[config.mk]
export PLATFORM = asap7
export DESIGN_NAME = mem_arbiter
export DESIGN_NICKNAME = d
export VERILOG_FILES = /design/src/rtl/mem_arbiter_pkg.sv /design/src/rtl/mem_byte_seq.sv /design/src/rtl/mem_arbiter.sv
export SDC_FILE = /design/constraint.sdc
export NUM_CORES = 1
export LEC_CHECK = 0
export ABC_AREA = 1
export BUFFER_PORTS_ARGS = -buffer_cell BUFx2_ASAP7_75t_R
export CELL_PAD_IN_SITES_DETAIL_PLACEMENT = 2
export CELL_PAD_IN_SITES_GLOBAL_PLACEMENT = 2
export CORE_MARGIN = 1
export CORE_UTILIZATION = 39
export CORNER = TC
export CTS_CLUSTER_DIAMETER = 5
export DETAILED_ROUTE_END_ITERATION = 12
export PLACE_DENSITY = 0.86
export SKIP_LAST_GASP = 1
export SYNTH_ARGS = -nofsm -noshare
export SYNTH_HDL_FRONTEND = slang
export SYNTH_SLANG_ARGS = --single-unit
[constraint.sdc]
# times in ps, capacitances in fF
create_clock -name clk -period 820 [get_ports clk]
set_input_delay 41 -clock clk [delete_from_list [all_inputs] [get_ports clk]]
set_output_delay 41 -clock clk [all_outputs]
set_load 1 [all_outputs]
[src/rtl/mem_arbiter_pkg.sv]
// Shared encodings for the memory arbiter: access sizes, FSM states and the IO region select.
package mem_arbiter_pkg;

   localparam logic [1:0] SIZE_W = 2'b00;
   localparam logic [1:0] SIZE_B = 2'b01;
   localparam logic [1:0] SIZE_H = 2'b10;

   localparam logic [1:0] IO_SEL = 2'b11;

   typedef enum logic [1:0] {
      ST_IDLE  = 2'b00,
      ST_READ  = 2'b01,
      ST_WRITE = 2'b10
   } arb_state_e;

   // Size 2'b11 falls into the default and is treated as a word.
   function automatic logic [2:0] byte_count(input logic [1:0] size);
      case (size)
         SIZE_B:  return 3'd1;
         SIZE_H:  return 3'd2;
         SIZE_W:  return 3'd4;
         default: return 3'd4;
      endcase
   endfunction

   function automatic logic io_stall(input logic [1:0] sel, input logic full);
      return full && (sel == IO_SEL);
   endfunction

endpackage

[src/rtl/mem_byte_seq.sv]
// Per-transaction byte sequencer: drives the RAM address/data/write strobe and
// assembles read bytes little-endian into a word.
module mem_byte_seq
   import mem_arbiter_pkg::*;
#(
   parameter int AddrWidth = 32,
   parameter int IoSelHi   = 17,
   parameter int IoSelLo   = 16
) (
   input  logic                 clk,
   input  logic                 rst,
   input  arb_state_e           state,
   input  logic                 start,
   input  logic                 start_wr,
   input  logic [AddrWidth-1:0] start_addr,
   input  logic [31:0]          start_wdata,
   input  logic [2:0]           start_n,
   input  logic                 io_full,
   input  logic [7:0]           mem_din,
   output logic [AddrWidth-1:0] mem_a,
   output logic [7:0]           mem_dout,
   output logic                 mem_wr,
   output logic                 rd_fin,
   output logic                 wr_fin,
   output logic [31:0]          rd_word
);

   // rem_q: reads count down the edges left until done (N+1 at accept);
   // writes count the bytes still to go after the one on the bus.
   logic [2:0]           rem_q;
   logic [2:0]           n_q;
   logic [31:0]          acc_q;
   logic [31:0]          wdata_q;
   logic [1:0]           lane;
   logic [AddrWidth-1:0] next_a;

   assign next_a = mem_a + AddrWidth'(1);
   assign lane   = n_q[1:0] - rem_q[1:0];
   assign rd_fin = (state == ST_READ) && (rem_q == 3'd1);
   assign wr_fin = (state == ST_WRITE) && mem_wr && (rem_q == 3'd0);

   always_comb begin
      rd_word             = acc_q;
      rd_word[8*lane +: 8] = mem_din;
   end

   always_ff @(posedge clk or posedge rst) begin
      if (rst) begin
         mem_a    <= '0;
         mem_dout <= '0;
         mem_wr   <= 1'b0;
         rem_q    <= '0;
         n_q      <= '0;
         acc_q    <= '0;
         wdata_q  <= '0;
      end else if (start) begin
         mem_a   <= start_addr;
         n_q     <= start_n;
         acc_q   <= '0;
         wdata_q <= {8'h00, start_wdata[31:8]};
         if (start_wr) begin
            rem_q    <= start_n - 3'd1;
            mem_dout <= start_wdata[7:0];
            mem_wr   <= !io_stall(start_addr[IoSelHi:IoSelLo], io_full);
         end else begin
            rem_q  <= start_n + 3'd1;
            mem_wr <= 1'b0;
         end
      end else if (state == ST_READ) begin
         if (rem_q != 3'd0) rem_q <= rem_q - 3'd1;
         if (rem_q >= 3'd3) mem_a <= next_a;
         if (rem_q <= n_q)  acc_q <= rd_word;
      end else if (state == ST_WRITE) begin
         if (!mem_wr) begin
            // stalled byte: retry the same address/data once the IO buffer drains
            mem_wr <= !io_stall(mem_a[IoSelHi:IoSelLo], io_full);
         end else if (rem_q == 3'd0) begin
            mem_wr <= 1'b0;
         end else begin
            mem_a    <= next_a;
            mem_dout <= wdata_q[7:0];
            wdata_q  <= {8'h00, wdata_q[31:8]};
            rem_q    <= rem_q - 3'd1;
            mem_wr   <= !io_stall(next_a[IoSelHi:IoSelLo], io_full);
         end
      end
   end

endmodule

[src/rtl/mem_arbiter.sv]
// Single-port byte RAM arbiter between the instruction fetcher and the store/load buffer.
//
//   state    | meaning
//   ST_IDLE  | waiting; accepts SLB (priority) or IF when flush is low
//   ST_READ  | serial byte read in flight; flush abandons it
//   ST_WRITE | serial byte store in flight; runs to completion, stalls on full IO buffer
module mem_arbiter
   import mem_arbiter_pkg::*;
#(
   parameter int AddrWidth = 32,
   parameter int IoSelHi   = 17,
   parameter int IoSelLo   = 16
) (
   input  logic                 clk,
   input  logic                 rst,
   input  logic                 flush,
   input  logic                 if_valid,
   input  logic [AddrWidth-1:0] if_addr,
   output logic                 if_done,
   output logic [31:0]          if_rdata,
   input  logic                 slb_valid,
   input  logic                 slb_is_store,
   input  logic [1:0]           slb_size,
   input  logic [AddrWidth-1:0] slb_addr,
   input  logic [31:0]          slb_wdata,
   output logic                 slb_done,
   output logic [31:0]          slb_rdata,
   input  logic [7:0]           mem_din,
   output logic [7:0]           mem_dout,
   output logic [AddrWidth-1:0] mem_a,
   output logic                 mem_wr,
   input  logic                 io_buffer_full
);

   arb_state_e           state_q, state_d;
   logic                 owner_slb_q;
   logic                 start, start_wr, start_slb;
   logic [AddrWidth-1:0] start_addr;
   logic [2:0]           start_n;
   logic                 rd_fin, wr_fin, rd_ok;
   logic [31:0]          rd_word;
   logic                 slb_req, if_req;

   // a requester still seeing its done pulse has not had a chance to drop valid
   assign slb_req = slb_valid && !slb_done;
   assign if_req  = if_valid && !if_done;
   assign rd_ok   = rd_fin && !flush;

   always_ff @(posedge clk or posedge rst) begin
      if (rst) state_q <= ST_IDLE;
      else     state_q <= state_d;
   end

   always_comb begin
      state_d    = state_q;
      start      = 1'b0;
      start_wr   = 1'b0;
      start_slb  = 1'b0;
      start_addr = slb_addr;
      start_n    = 3'd4;
      case (state_q)
         ST_IDLE: begin
            if (!flush) begin
               if (slb_req) begin
                  start     = 1'b1;
                  start_slb = 1'b1;
                  start_wr  = slb_is_store;
                  start_n   = byte_count(slb_size);
                  state_d   = slb_is_store ? ST_WRITE : ST_READ;
               end else if (if_req) begin
                  start      = 1'b1;
                  start_addr = if_addr;
                  state_d    = ST_READ;
               end
            end
         end
         ST_READ:  if (flush || rd_fin) state_d = ST_IDLE;
         ST_WRITE: if (wr_fin)          state_d = ST_IDLE;
         default:  state_d = ST_IDLE;
      endcase
   end

   always_ff @(posedge clk or posedge rst) begin
      if (rst) begin
         owner_slb_q <= 1'b0;
         if_done     <= 1'b0;
         slb_done    <= 1'b0;
         if_rdata    <= '0;
         slb_rdata   <= '0;
      end else begin
         if (start) owner_slb_q <= start_slb;
         if_done  <= rd_ok && !owner_slb_q;
         slb_done <= (rd_ok && owner_slb_q) || wr_fin;
         if (rd_ok && !owner_slb_q) if_rdata  <= rd_word;
         if (rd_ok && owner_slb_q)  slb_rdata <= rd_word;
      end
   end

   mem_byte_seq #(
      .AddrWidth (AddrWidth),
      .IoSelHi   (IoSelHi),
      .IoSelLo   (IoSelLo)
   ) u_seq (
      .clk         (clk),
      .rst         (rst),
      .state       (state_q),
      .start       (start),
      .start_wr    (start_wr),
      .start_addr  (start_addr),
      .start_wdata (slb_wdata),
      .start_n     (start_n),
      .io_full     (io_buffer_full),
      .mem_din     (mem_din),
      .mem_a       (mem_a),
      .mem_dout    (mem_dout),
      .mem_wr      (mem_wr),
      .rd_fin      (rd_fin),
      .wr_fin      (wr_fin),
      .rd_word     (rd_word)
   );

endmodule

==> reports/metrics.csv, run 1 <==
stage,metric,value,unit
power_and_ir_drop,post-route total power,1.42,mW
drt,M4 WL,351,µm
drt,Via density,6.92,
floorplan,die width,20.9,µm
finish,Ant. Diodes,0,
floorplan,core area,352,µm²
timing,count of pins over their slew limit,0,
placed_design,hpwl dp,2.68,mm
power_and_ir_drop,Switching Share,0.437,
timing,Fin. Hold Viols,0,
floorplan,I/O Pins,220,
drt,starting DRC count in detailed routing,166,
power_and_ir_drop,Comb pwr share,0.533,
drt,DRC,0,
power_and_ir_drop,share of total power in the clock network,0.140,
logic_synthesis,syn avg cell area,0.136,µm²
placed_design,Port-buffer cells,219,
grt,GRT Residual Overflow,0,
logic_synthesis,sequential cell area fraction in the yosys report,0.466,
finish,register area,65.2,µm²
hold_path,class of the worst hold path,in2reg,
clock_network,TritonCTS Buffers,17,
worst_setup_path,worst r2r src,slb_done,
timing,setup_tns,0,ps
logic_synthesis,biggest area consumer among synthesized cells,DFFASRHQNx1,
timing,RSZ-0062 raised after global routing,false,
timing,fin crit period,677,ps
drt,Wirelength per Cell,2.47,µm
worst_setup_path,worst-path maximum fanout,61,
logic_synthesis,"Top FF cell, synth",DFFASRHQNx1,
finish,share of layout cells above drive strength 1,0.310,
grt,GRT Resource Usage Total,0.110,
hold_path,Min-Delay Path Depth,4,
timing,period utilisation layout,0.825,
floorplan,Die ar.,439,µm²
run,max-cap violations,0,
clock_network,TritonCTS clock tree,done,
timing,Layout Skew,8.04,ps
logic_synthesis,Synth Register Bits,172,
worst_setup_path,end point of the critical path,u_seq.acc_q[6],
drt,routed wire length,3.99,mm
power_and_ir_drop,P_leak,117,nW
power_and_ir_drop,sequential share of power,0.327,
timing,final setup fails,0,
floorplan,Die Ht,20.9,µm
logic_synthesis,Yosys top cell area share,0.466,
grt,pin count of the biggest net entering global routing,89,
clock_network,Clock transition at path regs,17,ps
logic_synthesis,Netlist cell types,33,
clock_network,clk buf depth,2,
outcome,status,completed,
finish,area of the multi-input gates,63.4,µm²
clock_network,Hold Buf Count CTS,74,
clock_network,Clock Latency Late Sink,88,ps
clock_network,setup bufs post-CTS,0,
clock_network,# clock sinks,172,
drt,Final ANT Viol Nets,0,
drt,first-pass iteration count of the detailed router,4,
worst_setup_path,"Data required, critical path",887,ps
grt,global-route wire length before repair,6.07,mm
worst_setup_path,Setup Crit Path Kind,reg2reg,
power_and_ir_drop,Net Switching,0.620,mW
worst_setup_path,reg-to-reg endpoint,u_seq.acc_q[6],
floorplan,Rows,69,
worst_setup_path,CP Launch Point,slb_done,
logic_synthesis,Synth Instances,1026,
timing,Peak Freq,1.48,GHz
placed_design,routability cong.,0.544,
drt,routed wl M3,2.08,mm
timing,Slew @ Worst Pin,284,ps
drt,total number of vias,11200,
clock_network,htree depth,4,
grt,vias in the first global route,11100,
clock_network,post_cts resized,0,
worst_setup_path,crit path capture type,register,
power_and_ir_drop,maximum vdd drop,0.00177,V
finish,fillers,2452,
drt,M2 wire length,1.44,mm
logic_synthesis,yosys warns,1,
timing,Rel. slew slack,0.112,
worst_setup_path,crit path DAT,744,ps
floorplan,Initial Util,0.398,
clock_network,clock root cell,BUFx4,
worst_setup_path,R2R cell count,9,
worst_setup_path,critical path startpoint category,register,
logic_synthesis,Area contributors post-synth,"DFFASRHQNx1 47%, NOR2x1 9.7%, AO21x1 8.7%",
logic_synthesis,synthesized area,140,µm²
power_and_ir_drop,Int Pwr,0.798,mW
logic_synthesis,"FFs w/ async S/R, synth",1.00,
finish,Area Growth Syn to Fin,24.6,%
power_and_ir_drop,PwrDens,8120,nW/µm²
finish,Layout Nets,1579,
worst_setup_path,FF-to-FF setup slack,143,ps
[metal layers]
metal	vias up	share of wire	global-route usage
M7	-	0	0
M6	0	0.0013	0.00144
M1	4074	-	-
M2	6321	0.36	0.230
M4	125	0.088	0.0341
M5	6	0.027	0.0248
M3	652	0.52	0.245
[worst min path at each step]
| stage | from | end | slack (ps) |
|---|---|---|---|
| 3_3_place_gp | u_seq.acc_q[9] | u_seq.acc_q[9] | 56 |
| 3_5_place_dp | u_seq.acc_q[9] | u_seq.acc_q[9] | 57 |
| 5_1_grt | mem_din[2] | u_seq.acc_q[26] | 1 |
| 4_1_cts | slb_addr[16] | u_seq.mem_a[16] | 0.3 |
| 2_1_floorplan | slb_addr[2] | u_seq.mem_a[2] | 49 |
| 6_report | mem_din[2] | u_seq.acc_q[26] | 7 |
[power groups by stage]
stage	registers (mW)	logic (mW)	clock network, mW
after detailed placement	0.467	0.745	0
after CTS	0.462	0.754	0.200
after global placement	0.464	0.732	0
after global routing	0.470	0.796	0.208
after floorplan	0.453	0.605	0
final	0.463	0.756	0.199
[critical path, stage by stage, from the launching register on]
cell and delay [ps]:
DFFASRHQNx1 70, NAND2x1 93, INVx1 49, AOI21x1 63, NOR2x2 32, BUFx6f 46, INVx2 112, NAND2x2 102
NOR2x1 27, AO21x2 23
[through the flow]
| stage | setup WS [ps] | hold WS [ps] | instances | utilization | area, µm² |
|---|---|---|---|---|---|
| after global placement | 180 | 55.8 | 1507 | 0.466 | 164 |
| final | 143 | 6.89 | 1616 | 0.496 | 175 |
| after global routing | 117 | 0.981 | 1616 | 0.496 | 175 |
| after floorplan | 310 | 48.5 | 1197 | - | 148 |
| after CTS | 158 | 0.301 | 1612 | 0.495 | 174 |
| after detailed placement | 166 | 56.6 | 1507 | 0.466 | 164 |
[layout make-up]
type,instances,area share
Clock inverter,10,0.00468
Timing Repair Buffer,303,0.128
Tie cell,172,0.0431
Multi-Input combinational cell,633,0.363
Inverter,167,0.0427
Sequential cell,172,0.374
Tap cell,138,0.0231
Clock buffer,21,0.0221
[state kept, by name (all words and copies together) (netlist names)]
signal          count
owner_slb_q         1
u_seq.n_q           3
if_done             1
u_seq.mem_dout      8
if_rdata           32
slb_done            1
u_seq.mem_a        32
state_q             2
u_seq.mem_wr        1
u_seq.acc_q        32
slb_rdata          32
u_seq.rem_q         3
u_seq.wdata_q      24
[cell usage in the layout (no fill, tap or decap), types with 4 or more instances in the layout]
cell type and count:
DFFASRHQNx1 172, AO221x1 15, AO21x1 139, OAI22x1 25
OA21x2 57, AOI21x1 32, AND2x2 29, OR3x1 10
OAI21x1 33, AND3x1 37, AO22x1 8, AO32x1 10
AND4x1 5, AOI22x1 6, NAND2x1 34, INVx3 6
OA22x2 5, BUFx10 16, INVx4 4, INVx2 7
INVx1 159, TIEHIx1 172, BUFx3 4, NOR2x1 156
NOR2x2 5, NAND2x2 8, BUFx2 299, AO21x2 7
NAND3x1 5
[cell families (layout without fill, tap and decap cells)]
kind of cell | count (synthesis) | count (layout) | share of synthesized area
flip-flops | 172 | 172 | 0.466
other | 1 | 172 | 0.000312
AND/OR/NAND/NOR | 292 | 292 | 0.192
buffers and inverters | 220 | 501 | 0.0816
AO/OA/AOI/OAI | 339 | 339 | 0.259
XOR/XNOR | 2 | 2 | 0.00229
[cells in the mapped netlist, types with 6 or more instances]
cell type,count
AO21x2,7
AO221x1,15
AOI21x1,32
BUFx3,8
AND2x2,29
OAI22x1,25
NOR2x1,156
OR3x1,10
OAI21x1,33
AOI22x1,6
BUFx2,44
AO22x1,8
AO32x1,10
DFFASRHQNx1,172
NAND2x2,8
NAND2x1,34
INVx1,162
OA21x2,57
AND3x1,37
AO21x1,139
Note: power is estimated with default switching activity, not from simulation.
==> run 2, diff against run 1 <==
CORE_UTILIZATION = 33   (was 39)
PLACE_DENSITY = 0.77   (was 0.86)
clock period = 550 ps   (was 820 ps; I/O delays follow)
==> run 2 against run 1 <==
Against the previous run: clock power increased by 54%; power increased by 53%; cell count increased by 7.7%; worst setup slack got worse by 72 ps; largest cell class unchanged.
==> reports/metrics.csv, run 2 (synthesis gave the netlist of run 1 again) <==
stage,metric,value,unit,change
clock_network,TritonCTS Buffers,17,,unchanged
timing,Rel. slew slack,0.367,,+0.255
hold_path,class of the worst hold path,in2async,,
clock_network,htree depth,4,,unchanged
clock_network,post_cts resized,0,,unchanged
timing,fin crit period,478,ps,-198 ps
timing,"Worst Setup Slack, final",71.7,ps,-71.8 ps
outcome,status,completed,,
drt,DRC,0,,unchanged
worst_setup_path,largest delay contributor family on the critical path,simple AND/OR/NAND/NOR gates,,
drt,Wirelength per Cell,2.35,µm,-4.7%
grt,GRT Resource Usage Total,0.0980,,-0.0122
clock_network,setup bufs post-CTS,0,,unchanged
finish,"Core Util, Final",0.434,,-0.0613
clock_network,Clock transition at path regs,18,ps,about the same
worst_setup_path,critical path startpoint category,register,,
power_and_ir_drop,P_leak,127,nW,+8.3%
worst_setup_path,CP max-delay cell,NAND2x2,,
finish,Layout Nets,1689,,+7.0%
placed_design,routability cong.,0.538,,-1.1%
placed_design,hpwl dp,2.77,mm,+3.4%
drt,Final ANT Viol Nets,0,,unchanged
placed_design,Place WS,71.6,ps,-94.7 ps
worst_setup_path,WP buf/inv,2,,-1
grt,pin count of the biggest net entering global routing,87,,-2.2%
finish,Ant. Diodes,0,,unchanged
floorplan,Rows,76,,+10%
timing,final setup fails,0,,unchanged
run,max-cap violations,0,,unchanged
floorplan,core area,422,µm²,+20%
grt,global-route wire length before repair,6.36,mm,+4.8%
finish,Finished Layout Cells,1741,,+7.7%
worst_setup_path,worst-path maximum fanout,32,,-48%
placed_design,Port-buffer cells,219,,unchanged
worst_setup_path,Setup Crit Path Kind,reg2reg,,
floorplan,Die ar.,511,µm²,+16%
clock_network,clk buf depth,2,,unchanged
finish,"leading cell type in the layout, fill and taps excluded",BUFx2,,
placed_design,# placed instances,1532,,+1.7%
timing,count of pins over their slew limit,0,,unchanged
worst_setup_path,crit path capture type,register,,
clock_network,Clock Latency Late Sink,88,ps,about the same
timing,RSZ-0062 raised after global routing,false,,
drt,starting DRC count in detailed routing,252,,+52%
floorplan,Initial Util,0.332,,-0.0660
clock_network,# clock sinks,172,,unchanged
worst_setup_path,crit path DAT,559,ps,-185 ps
timing,Slew @ Worst Pin,203,ps,-81.6 ps
floorplan,die width,22.6,µm,+7.9%
power_and_ir_drop,maximum vdd drop,0.00291,V,+65%
grt,GRT Residual Overflow,0,,unchanged
timing,Layout Skew,6.57,ps,-1.47 ps
grt,vias in the first global route,11600,,+4.7%
drt,first-pass iteration count of the detailed router,4,,unchanged
finish,Area Growth Syn to Fin,31.0,%,
timing,period utilisation layout,0.870,,+0.0446
power_and_ir_drop,PwrDens,11800,nW/µm²,+46%
floorplan,Die Ht,22.6,µm,+7.9%
drt,routed wire length,4.09,mm,+2.7%
power_and_ir_drop,post-route total power,2.17,mW,+53%
finish,fillers,2813,,+15%
clock_network,clock root cell,BUFx4,,
timing,Peak Freq,2.09,GHz,+41%
finish,"commonest non-fill, non-tap cells in the layout","397 x BUFx2, 172 x DFFASRHQNx1, 172 x TIEHIx1",,
timing,Fin. Hold Viols,0,,unchanged
worst_setup_path,"Data required, critical path",630,ps,-257 ps
floorplan,I/O Pins,220,,unchanged
worst_setup_path,Worst path most repeated cell,INVx2,,
timing,setup_tns,0,ps,unchanged
drt,total number of vias,11500,,+3.0%
clock_network,TritonCTS clock tree,done,,
worst_setup_path,cells along the critical path,"AND3x2, INVx2, NOR2x2, INVx2, NAND2x2, NOR2x1, AO21x2",,
worst_setup_path,Worst path max stage delay,112,ps,about the same
finish,share of layout cells above drive strength 1,0.358,,+0.0482
drt,Via density,6.61,,-4.4%
==> run 2: changes by cell type in the layout (fill, tap and decap cells not counted), sizes merged <==
cell	previous run	this run
BUF	324	433
INV	177	179
==> run 2: final cells by class <==
type | count | area (µm²) | area share
Clock inverter | 12 | 1.08 | 0.00588
Clock buffer | 20 | 3.82 | 0.0208
Sequential cell | 172 | 65.2 | 0.356
Multi-Input combinational cell | 633 | 63.4 | 0.345
Tie cell | 172 | 7.52 | 0.0410
Timing Repair Buffer | 413 | 30.5 | 0.166
Tap cell | 152 | 4.43 | 0.0242
Inverter | 167 | 7.45 | 0.0406
==> run 2: stage by stage <==
| stage | hold WS, ps | instance area, µm² |
|---|---|---|
| 2_1_floorplan | 35.0 | 148 |
| 3_3_place_gp | 51.0 | 166 |
| 3_5_place_dp | 51.7 | 166 |
| 4_1_cts | 0.857 | 183 |
| 5_1_grt | 0.174 | 183 |
| 6_report | 4.57 | 183 |
==> run 2: worst reg2reg max path: stages (launching register included) <==
cell and delay, ps:
DFFASRHQNx1 72, AND3x2 62, INVx2 40, NOR2x2 50, INVx2 63, NAND2x2 118
NOR2x1 37, AO21x2 31
==> run 2: worst paths after layout <==
check / startpoint / to / slack (ps) / depth (start not counted)
setup / recovery: state_q[1] / u_seq.acc_q[3] / 72 / 7
hold / removal: rst / u_seq.mem_a[28] / 5 / 5
setup reg to reg: state_q[1] / u_seq.acc_q[3] / 72 / 7
hold reg to reg: u_seq.acc_q[23] / u_seq.acc_q[23] / 55 / 1
max in group asynchronous: rst / slb_rdata[25] / 463 / 5
min in group clk: if_addr[17] / u_seq.mem_a[17] / 6 / 5
==> run 2: timing repair <==
item | in CTS | in global routing
endpoints found under the setup margin | 0 | 0
hold endpoints to repair | 146 | 1
hold buffers | 176 | 1
==> run 2: metal layers <==
| metal | routed length (µm) | track usage | share of wire | vias up |
|---|---|---|---|---|
| M2 | 1550 | 0.209 | 0.38 | 6513 |
| M5 | 120 | 0.0236 | 0.029 | 0 |
| M6 | 0 | 0 | 0 | 0 |
| M3 | 2100 | 0.211 | 0.51 | 579 |
| M1 | - | - | - | 4295 |
| M7 | 0 | 0 | 0 | - |
| M4 | 327 | 0.0324 | 0.080 | 126 |
==> run 2: power breakdown <==
part           switching [mW]  leakage (nW)  internal, mW  total (mW)
Clock                   0.153          6.92         0.153       0.307
Combinational           0.674          91.5         0.500        1.17
Sequential              0.114          28.4         0.573       0.687
